## config.mk

```make
export PLATFORM = asap7
export DESIGN_NAME = ffe_tap_sequencer_flat
export DESIGN_NICKNAME = d
export VERILOG_FILES = /design/src/rtl/ffe_tap_sequencer_if.sv /design/src/rtl/ffe_tap_sequencer.sv /design/src/flat_wrapper.sv
export SDC_FILE = /design/constraint.sdc
export NUM_CORES = 1
export LEC_CHECK = 0
export ABC_AREA = 1
export BUFFER_PORTS_ARGS = -buffer_cell BUFx2_ASAP7_75t_R
export CAP_MARGIN = 25
export CORE_AREA = 1 1 5.1 5.3
export CORNER = TC
export DETAILED_ROUTE_END_ITERATION = 10
export DIE_AREA = 0 0 6.1 6.3
export PLACE_DENSITY = 0.67
export SETUP_SLACK_MARGIN = 5.0
export SKIP_CTS_REPAIR_TIMING = 1
export SYNTH_ARGS = -nofsm -noshare
export SYNTH_HDL_FRONTEND = slang
export SYNTH_SLANG_ARGS = --single-unit
```

## constraint.sdc

```tcl
# times in ps, capacitances in fF
create_clock -name clk -period 330 [get_ports clk]
set_clock_uncertainty 15 [all_clocks]
set_input_delay 33 -clock clk [delete_from_list [all_inputs] [get_ports clk]]
set_output_delay 33 -clock clk [all_outputs]
set_load 2 [all_outputs]
```

## src/rtl/ffe_tap_sequencer_if.sv

```systemverilog
// Purpose: bundle of sample, coefficient-write, MAC-control and result-handshake signals for the FFE tap sequencer.
// Latency: none; this is wiring only.
// Backpressure: in_ready/in_valid on the input side, out_valid/out_ready on the result side.
interface ffe_tap_sequencer_if #(
    parameter int NUM_TAPS = 3,
    parameter int TAP_W    = (NUM_TAPS > 2) ? $clog2(NUM_TAPS) : 1
);
    logic             in_valid;
    logic             in_ready;
    logic             coef_wr_req;
    logic             coef_wr_gnt;
    logic             shift_en;
    logic             acc_clr;
    logic             acc_en;
    logic [TAP_W-1:0] tap_sel;
    logic             out_valid;
    logic             out_ready;
    logic             busy;

    // Sequencer side
    modport master (
        input  in_valid, coef_wr_req, out_ready,
        output in_ready, coef_wr_gnt, shift_en, acc_clr, acc_en, tap_sel, out_valid, busy
    );

    // Environment side: sample source, coefficient writer, datapath and sink
    modport slave (
        output in_valid, coef_wr_req, out_ready,
        input  in_ready, coef_wr_gnt, shift_en, acc_clr, acc_en, tap_sel, out_valid, busy
    );
endinterface

```

## src/rtl/ffe_tap_sequencer.sv

```systemverilog
// Purpose: sequences one shared MAC across NUM_TAPS taps per sample and arbitrates coefficient writes.
// Latency: accept at k -> shift/clear at k+1, MAC k+2..k+NUM_TAPS+1, out_valid at k+NUM_TAPS+2.
// Backpressure: out_valid holds (accumulator frozen) until out_ready; in_ready only in IDLE without a write request.
module ffe_tap_sequencer #(
    parameter int NUM_TAPS = 3,
    parameter int TAP_W    = (NUM_TAPS > 2) ? $clog2(NUM_TAPS) : 1
) (
    input  logic                  clk,
    input  logic                  rst,
    ffe_tap_sequencer_if.master   sif
);

    typedef enum logic [2:0] {
        IDLE  = 3'd0,
        COEF  = 3'd1,
        SHIFT = 3'd2,
        MAC   = 3'd3,
        DONE  = 3'd4
    } state_t;

    localparam logic [TAP_W-1:0] LAST_TAP = TAP_W'(NUM_TAPS - 1);

    state_t           state, state_nxt;
    logic [TAP_W-1:0] tap_cnt, tap_cnt_nxt;

    // State and tap counter registers; reset drops any partial sum in flight
    always_ff @(posedge clk or posedge rst) begin
        if (rst) begin
            state   <= IDLE;
            tap_cnt <= '0;
        end else begin
            state   <= state_nxt;
            tap_cnt <= tap_cnt_nxt;
        end
    end

    // Next-state, counter and Moore output decode; in_ready also looks at the write request
    always_comb begin
        state_nxt       = state;
        tap_cnt_nxt     = tap_cnt;
        sif.in_ready    = 1'b0;
        sif.coef_wr_gnt = 1'b0;
        sif.shift_en    = 1'b0;
        sif.acc_clr     = 1'b0;
        sif.acc_en      = 1'b0;
        sif.tap_sel     = '0;
        sif.out_valid   = 1'b0;
        sif.busy        = 1'b1;

        case (state)
            IDLE: begin
                sif.busy     = 1'b0;
                // A pending coefficient write wins over a sample on the same cycle
                sif.in_ready = !sif.coef_wr_req && !rst;
                if (sif.coef_wr_req) begin
                    state_nxt = COEF;
                end else if (sif.in_valid) begin
                    state_nxt = SHIFT;
                end
            end
            COEF: begin
                sif.coef_wr_gnt = 1'b1;
                state_nxt       = IDLE;
            end
            SHIFT: begin
                sif.shift_en = 1'b1;
                sif.acc_clr  = 1'b1;
                tap_cnt_nxt  = '0;
                state_nxt    = MAC;
            end
            MAC: begin
                sif.acc_en  = 1'b1;
                sif.tap_sel = tap_cnt;
                if (tap_cnt == LAST_TAP) begin
                    tap_cnt_nxt = '0;
                    state_nxt   = DONE;
                end else begin
                    tap_cnt_nxt = tap_cnt + TAP_W'(1);
                end
            end
            DONE: begin
                // Accumulator is frozen here so the sum stays stable while the sink stalls
                sif.out_valid = 1'b1;
                if (sif.out_ready) begin
                    state_nxt = IDLE;
                end
            end
            default: begin
                state_nxt   = IDLE;
                tap_cnt_nxt = '0;
            end
        endcase
    end

endmodule

```

## src/flat_wrapper.sv

```systemverilog
// flat-port wrapper written by rule: the top's interface ports become plain ports
module ffe_tap_sequencer_flat 
#(
    parameter int NUM_TAPS = 3,
    parameter int TAP_W    = (NUM_TAPS > 2) ? $clog2(NUM_TAPS) : 1
)
  (clk, rst, sif_in_valid, sif_coef_wr_req, sif_out_ready, sif_in_ready, sif_coef_wr_gnt, sif_shift_en, sif_acc_clr, sif_acc_en, sif_tap_sel, sif_out_valid, sif_busy);
  ffe_tap_sequencer_if #(.NUM_TAPS(NUM_TAPS), .TAP_W(TAP_W)) sif_i ();
  input  logic clk;
  input  logic rst;
  input wire logic [$bits(sif_i.in_valid)-1:0] sif_in_valid;
  input wire logic [$bits(sif_i.coef_wr_req)-1:0] sif_coef_wr_req;
  input wire logic [$bits(sif_i.out_ready)-1:0] sif_out_ready;
  output wire logic [$bits(sif_i.in_ready)-1:0] sif_in_ready;
  output wire logic [$bits(sif_i.coef_wr_gnt)-1:0] sif_coef_wr_gnt;
  output wire logic [$bits(sif_i.shift_en)-1:0] sif_shift_en;
  output wire logic [$bits(sif_i.acc_clr)-1:0] sif_acc_clr;
  output wire logic [$bits(sif_i.acc_en)-1:0] sif_acc_en;
  output wire logic [$bits(sif_i.tap_sel)-1:0] sif_tap_sel;
  output wire logic [$bits(sif_i.out_valid)-1:0] sif_out_valid;
  output wire logic [$bits(sif_i.busy)-1:0] sif_busy;
  assign sif_i.in_valid = sif_in_valid;
  assign sif_i.coef_wr_req = sif_coef_wr_req;
  assign sif_i.out_ready = sif_out_ready;
  assign sif_in_ready = sif_i.in_ready;
  assign sif_coef_wr_gnt = sif_i.coef_wr_gnt;
  assign sif_shift_en = sif_i.shift_en;
  assign sif_acc_clr = sif_i.acc_clr;
  assign sif_acc_en = sif_i.acc_en;
  assign sif_tap_sel = sif_i.tap_sel;
  assign sif_out_valid = sif_i.out_valid;
  assign sif_busy = sif_i.busy;
  ffe_tap_sequencer #(.NUM_TAPS(NUM_TAPS), .TAP_W(TAP_W)) u_core (.clk(clk), .rst(rst), .sif(sif_i));
endmodule
```

==> results.ini, run 1 <==
[logic_synthesis]
synthesis.area_um2=5.53
ys_seq_area_share_pct=34.3
syn-instance-count=42
yosys_register_bits=5
avgSynthCellArea_um2=0.132
synth.yosys.warnings=1
yosys.area.top_type=DFFASRHQNx1_ASAP7_75t_R
ys_top_cells_by_area=DFFASRHQNx1_ASAP7_75t_R (34%), NOR2x1_ASAP7_75t_R (9.5%), OAI21x1_ASAP7_75t_R (6.3%), NAND3x2_ASAP7_75t_R (5.3%), AND3x1_ASAP7_75t_R (4.7%)
synth.distinct_cells=21
synth_largest_type_area_fraction_pct=34.3

[power]
power.total_mw=0.142
vdd_ir_drop_max_uv=3640
pwr_density_cell_nw_per_um2=18400
power.static_leakage_nw=5.04

[final_layout]
syn_to_final_growth_pct=39.8
layout_filler_cell_count=100
final_common_cell=BUFx2_ASAP7_75t_R
layout_common_cells=BUFx2_ASAP7_75t_R (18), INVx1_ASAP7_75t_R (6), NOR2x1_ASAP7_75t_R (6)
fraction_of_layout_cells_with_a_size_suffix_above_1_pct=41.9
final_non_filler_cell_total=92
diodes=0
finalNetCount=68

[drt]
drt-initial-drc-count=8
route.antenna.remaining_nets=0
drcViolationCount=0
route.detailed.vias_per_inst=4.10
drtPass1Iterations=2
drt-wirelength-per-cell_um=0.978
drt-total-wl_um=90
count_of_vias_placed_by_the_detailed_router=377

[timing]
slew_violations=0
period_utilisation_layout_pct=81.5
fin_tns_setup_ps=0
setup_viol=0
timing.hold.ws_ps=7.07
finalHoldViolations=0
final_critical_path_setup_slack_ps=61.2
fmaxAchievable_ghz=3.72
actual_transition_at_the_worst_max_transition_pin_ps=80.1
rsz_0062_raised_after_global_routing=no
finalWorstPathRequiredPeriod_ps=269
max_transition_margin_pct=75.0

[worst_setup_path]
criticalPathCategory=register to primary output
worst_reg2reg_startpoint=u_core.state[1]$_DFFE_PP0P_
category_of_the_worst_setup_path_launch_point=register
critPathCaptureType=primary output
cp_data_required_time_ps=282
crit_arrival_ps=221
family_with_the_most_delay_on_the_worst_path=flip-flops
r2r_slack_ps=100
cp_max_fo=5
cpPeakStageDelay_ps=88
timing.critical_path.buf_inv=2
worstRegToRegCells=6
path_cells=INVx5 > NOR2x1 > AND3x1 > BUFx2
timing.critical_path.slowest_stage_cell=DFFASRHQNx1_ASAP7_75t_R
critical_path.reg2reg.endpoint=u_core.state[2]$_DFFE_PP0P_

[placement]
hpwlAfterDp_um=83.3
place.gp.congestion=0.457
worst_setup_slack_before_clock_tree_synthesis_ps=94.0
instance_count_after_placement_with_tap_cells_included=87
port_buffers=13

[floorplanning]
start_util_pct=33.7
die_height_um=6.30
core_um2=16.4
row_count=15
die_area_um2=38.4
design.portCount=14
chipWidth_um=6.10

[clock_network]
cts_buffer_depth=2
cts-htree-levels=1
cts_root_buf=BUFx2_ASAP7_75t_R
cts_tree=built
tritoncts_num_sinks=5
cts.reportedPaths.clkPinSlew_ps=12
cts_made_buffers=3
worstSkewPairLatency_ps=35

[worst_hold_path]
hp-class=primary input to asynchronous set/reset pin

[global_routing]
grt_usage_pct=3.55
via_count_of_the_first_global_routing_pass=418
grt_max_degree=7
sum_of_overflow_across_all_layers_after_global_routing=0
global_route_wire_length_before_repair_um=165

[job]
timing.max_cap.violations=0

[run_status]
status=completed

flip-flops by register name (all words and copies together) (netlist names):
register / cells
u_core.state: 3
u_core.tap_cnt: 2
area by class of cell:
class | count | area (µm²) | share of cell area, %
tap | 30 | 0.875 | 11.3
inverter | 9 | 0.510 | 6.60
timing repair buffer | 14 | 1.02 | 13.2
multi-input combinational | 25 | 2.92 | 37.7
sequential | 5 | 1.90 | 24.5
clock buffer | 4 | 0.292 | 3.77
tie | 5 | 0.219 | 2.83
routing by layer:
metal	wire (µm)	global-route usage, %
M2	30	6.30
M3	43	6.18
M4	7	0.803
M5	9	4.35
M6	0	0
M7	0	0
worst reg2reg max path: cells and delay by family (launching register included):
| kind | cells | stage delay [ps] |
|---|---|---|
| AO/OA/AOI/OAI | 1 | 12 |
| flip-flops | 1 | 88 |
| AND/OR/NAND/NOR | 3 | 59 |
| buffers and inverters | 2 | 36 |
logic make-up (layout without fill, tap and decap cells):
group | after synthesis | count (layout) | synth area share (%)
other cells | 1 | 5 | 0.792
simple gates | 18 | 18 | 36.9
buf+inv | 11 | 27 | 12.1
compound gates | 7 | 7 | 15.8
flops | 5 | 5 | 34.3
stage by stage:
| step | utilization (%) | cell area (µm²) |
|---|---|---|
| 3_5_place_dp | 44.9 | 7.36 |
| 6_report | 47.1 | 7.73 |
| 3_3_place_gp | 44.9 | 7.36 |
| 4_1_cts | 46.7 | 7.65 |
| 2_1_floorplan | - | 5.70 |
| 5_1_grt | 47.1 | 7.73 |
how the worst max path moves through the flow:
stage,startpoint,endpoint,slack [ps],cells past startpoint
2_1_floorplan,u_core.state[1]$_DFFE_PP0P_,u_core.state[2]$_DFFE_PP0P_,104,6
3_3_place_gp,u_core.state[1]$_DFFE_PP0P_,u_core.state[2]$_DFFE_PP0P_,95,6
3_5_place_dp,u_core.state[1]$_DFFE_PP0P_,u_core.state[2]$_DFFE_PP0P_,94,6
4_1_cts,u_core.state[1]$_DFFE_PP0P_,sif_tap_sel[0],60,4
5_1_grt,u_core.state[1]$_DFFE_PP0P_,sif_tap_sel[0],52,4
6_report,u_core.state[1]$_DFFE_PP0P_,sif_in_ready,61,4
synthesized netlist by cell type (all sizes together):
cell type	instances
NOR2	7
INV	9
AOI21	1
NOR3	1
OAI21	3
NAND3	2
BUF	2
AO21	2
AND3	3
AO31	1
AND2	1
NAND2	4
TIEHI	1
DFFASRHQN	5
report_power, final:
part,internal (mW),switching [mW]
logic,0.0329,0.0473
registers,0.0275,0.0153
clock network,0.0121,0.00721
total,0.0724,0.0698
No activity file was read; power rests on OpenSTA's default activity.
==> run 2: changes to the inputs <==
--- a/config.mk
+++ b/config.mk
@@ -5,14 +5,14 @@
 export SDC_FILE = /design/constraint.sdc
 export NUM_CORES = 1
 export LEC_CHECK = 0
-export ABC_AREA = 1
+export ABC_AREA = 0
 export BUFFER_PORTS_ARGS = -buffer_cell BUFx2_ASAP7_75t_R
 export CAP_MARGIN = 25
 export CORE_AREA = 1 1 5.1 5.3
 export CORNER = TC
 export DETAILED_ROUTE_END_ITERATION = 10
 export DIE_AREA = 0 0 6.1 6.3
-export PLACE_DENSITY = 0.67
+export PLACE_DENSITY = 0.65
 export SETUP_SLACK_MARGIN = 5.0
 export SKIP_CTS_REPAIR_TIMING = 1
 export SYNTH_ARGS = -nofsm -noshare
==> constraint.sdc (replaced) <==
# times in ps, capacitances in fF
create_clock -name clk -period 250 [get_ports clk]
set_clock_uncertainty 15 [all_clocks]
set_input_delay 25 -clock clk [delete_from_list [all_inputs] [get_ports clk]]
set_output_delay 25 -clock clk [all_outputs]
set_load 2 [all_outputs]
==> results.ini, run 2 <==
[drt]
m2Wirelength_um=42  ; +40%
count_of_vias_placed_by_the_detailed_router=447  ; +19%
route.antenna.remaining_nets=0  ; unchanged
drt-wirelength-per-cell_um=1.24  ; +27%
m4RoutedLength_um=10  ; +43%
drt-initial-drc-count=1  ; -7
drtPass1Iterations=2  ; unchanged
drt-total-wl_um=118  ; +31%
route.detailed.vias_per_inst=4.71  ; +15%
drcViolationCount=0  ; unchanged
wl_m3_um=54  ; +26%

[worst_setup_path]
critPathCaptureType=primary output
worstRegToRegCells=4  ; -2
category_of_the_worst_setup_path_launch_point=register
timing.critical_path.slowest_stage_cell=DFFASRHQNx1_ASAP7_75t_R
most_frequent_cell_on_the_critical_path=BUFx3_ASAP7_75t_R
cp_max_fo=7  ; +2
path_cells=BUFx3 > NAND2x2 > NOR2x1 > BUFx3
crit_arrival_ps=203  ; -18 ps
timing.critical_path.buf_inv=2  ; unchanged
criticalPathCategory=register to primary output
cp_data_required_time_ps=210  ; -72 ps
cpPeakStageDelay_ps=82  ; -6 ps
family_with_the_most_delay_on_the_worst_path=flip-flops
critical_path_cell_count=4  ; unchanged

[clock_network]
cts_made_buffers=3  ; unchanged
cts_buffer_depth=2  ; unchanged
tritoncts_num_sinks=5  ; unchanged
cts-htree-levels=1  ; unchanged
cts_root_buf=BUFx2_ASAP7_75t_R
cts.reportedPaths.clkPinSlew_ps=14  ; +2 ps
cts_tree=built
worstSkewPairLatency_ps=36  ; about the same

[global_routing]
via_count_of_the_first_global_routing_pass=415  ; -0.72%
global_route_wire_length_before_repair_um=163  ; -1.2%
grt_max_degree=10  ; +3
sum_of_overflow_across_all_layers_after_global_routing=0  ; unchanged
grt_usage_pct=3.62  ; +0.076 points

[logic_synthesis]
synthAdderAreaFrac_pct=0  ; unchanged
synth_simple_gate_area_share_pct=28.7  ; -8.3 points
avgSynthCellArea_um2=0.120  ; -8.6%
yosys.area.top_type=DFFASRHQNx1_ASAP7_75t_R
syn-instance-count=44  ; +4.8%
synth.yosys.warnings=1  ; unchanged
async_reset_ff_share_pct=100  ; unchanged
synth_xor_xnor_area_share_pct=0  ; unchanged
ys_top_cells_by_area=DFFASRHQNx1_ASAP7_75t_R (36%), AND3x1_ASAP7_75t_R (8.3%), INVx1_ASAP7_75t_R (5.8%), OA21x2_ASAP7_75t_R (5.8%), BUFx6f_ASAP7_75t_R (5.5%)
ys_top_cells_by_count=INVx1_ASAP7_75t_R (7), AND3x1_ASAP7_75t_R (5), DFFASRHQNx1_ASAP7_75t_R (5)
synth.most_common_cell=INVx1_ASAP7_75t_R
yosys_register_bits=5  ; unchanged
synth_top_flop_cell=DFFASRHQNx1_ASAP7_75t_R
synth_largest_type_area_fraction_pct=35.8  ; +1.5 points
synthesis.area_um2=5.29  ; -4.2%
synth-compound-area-share_pct=13.8  ; -2.1 points
ys_seq_area_share_pct=35.8  ; +1.5 points
synth.distinct_cells=22  ; +4.8%
main_combinational_cell_family_by_area_after_synthesis=simple AND/OR/NAND/NOR gates

[final_layout]
max_ffs_per_register=3  ; unchanged
area.sequential_um2=1.90  ; unchanged
max_flop_register=u_core.state
finalNetCount=71  ; +4.4%
layout_filler_cell_count=108  ; +8.0%
fraction_of_layout_cells_with_a_size_suffix_above_1_pct=55.4  ; +13 points
final_common_cell=BUFx2_ASAP7_75t_R
diodes=0  ; unchanged
multi_input_combinational_cell_area_um2=2.60  ; -11%
syn_to_final_growth_pct=49.0
finalCoreUtilization_pct=48.1  ; +0.98 points
largestRegisters=u_core.state x3, u_core.tap_cnt x2
layout_common_cells=BUFx2_ASAP7_75t_R (15), INVx1_ASAP7_75t_R (7), BUFx3_ASAP7_75t_R (7)

[timing]
setup_viol=0  ; unchanged
max_transition_margin_pct=79.8  ; +4.9 points
period_utilisation_layout_pct=97.0
rsz_0062_raised_after_global_routing=yes
finalHoldViolations=2  ; +2
actual_transition_at_the_worst_max_transition_pin_ps=64.6  ; -15.6 ps
fmaxAchievable_ghz=4.12
finalWorstPathRequiredPeriod_ps=243
slew_violations=0  ; unchanged
timing.hold.ws_ps=-0.0491  ; -7.12 ps

[floorplanning]
row_count=15  ; unchanged
start_util_pct=32.3  ; -1.4 points
die_height_um=6.30  ; unchanged
chipWidth_um=6.10  ; unchanged
core_um2=16.4  ; unchanged
die_area_um2=38.4  ; unchanged
design.portCount=14  ; unchanged

[power]
vdd_ir_drop_max_uv=4470  ; +23%
power.static_leakage_nw=6.13  ; +22%
pwr_density_cell_nw_per_um2=26300  ; +43%

[run_status]
status=complete, but fails checks
failed_checks=hold timing

[placement]
port_buffers=13  ; unchanged
place.gp.congestion=0.469  ; +2.5%
hpwlAfterDp_um=79.8  ; -4.2%

[worst_hold_path]
hp-class=primary input to asynchronous set/reset pin

[job]
timing.max_cap.violations=0  ; unchanged

run 2: changes by cell type in the layout (fill, tap and decap cells not counted), moves of 3 or more:
cell,previous run,this run
BUFx3_ASAP7_75t_R,0,7
NOR2x1_ASAP7_75t_R,6,1
BUFx2_ASAP7_75t_R,18,15
OA21x2_ASAP7_75t_R,0,3
OAI21x1_ASAP7_75t_R,3,0
run 2: worst min-delay path, cell delays in order:
cell	delay [ps]
BUFx2_ASAP7_75t_R	15
BUFx2_ASAP7_75t_R	17
INVx1_ASAP7_75t_R	24
run 2: logic make-up (layout without fill, tap and decap cells):
logic type,count (synthesis),count (layout)
and+or+nand+nor,16,16
buffers and inverters,15,32
AOI/OAI and AO/OA,7,7
DFF,5,5
other,1,5
run 2: report_power, final:
group | total (mW) | switching, mW | internal, mW
combinational | 0.133 | 0.0601 | 0.0724
clock | 0.0267 | 0.0107 | 0.0160
sequential | 0.0486 | 0.0109 | 0.0376
total | 0.208 | 0.0817 | 0.126
run 2: layout make-up:
class                           count  share of cell area (%)
Clock buffer                        4                    3.70
Inverter                            9                    5.73
Multi-Input combinational cell     23                    32.9
Sequential cell                     5                    24.0
Tap cell                           30                    11.1
Tie cell                            5                    2.77
Timing Repair Buffer               19                    19.8
run 2: stage by stage:
stage	setup WS, ps	total power, mW	std cells	cell area, µm²	TNS (ps)
after floorplan	33.3	0.152	48	5.47	0
after detailed placement	24.5	0.158	86	6.72	0
after global routing	-0.0830	0.214	95	7.89	-0.0972
after CTS	-15.4	0.185	90	7.01	-30.4
final	7.48	0.208	95	7.89	0
after global placement	28.2	0.158	86	6.72	0
run 2: per-layer routing:
| metal | vias to the layer above | share of wire (%) | GRT usage, % |
|---|---|---|---|
| M1 | 175 | - | - |
| M2 | 239 | 36 | 6.39 |
| M3 | 23 | 46 | 5.37 |
| M4 | 10 | 8.5 | 2.52 |
| M5 | 0 | 8.5 | 4.13 |
| M6 | 0 | 0 | 0 |
| M7 | - | 0 | 0 |
run 2: final timing paths:
| path | start | end | slack (ps) |
|---|---|---|---|
| min reg2reg | u_core.tap_cnt[0]$_DFFE_PP0N_ | u_core.tap_cnt[0]$_DFFE_PP0N_ | 60 |
| max in group asynchronous | rst | u_core.tap_cnt[0]$_DFFE_PP0N_ | 205 |
| min | rst | u_core.state[1]$_DFFE_PP0P_ | -0.05 |
| max reg2reg | u_core.state[2]$_DFFE_PP0P_ | u_core.tap_cnt[1]$_DFFE_PP0N_ | 33 |
| min in group clk | sif_out_ready | u_core.state[2]$_DFFE_PP0P_ | 3 |
| max | u_core.state[2]$_DFFE_PP0P_ | sif_acc_clr | 7 |
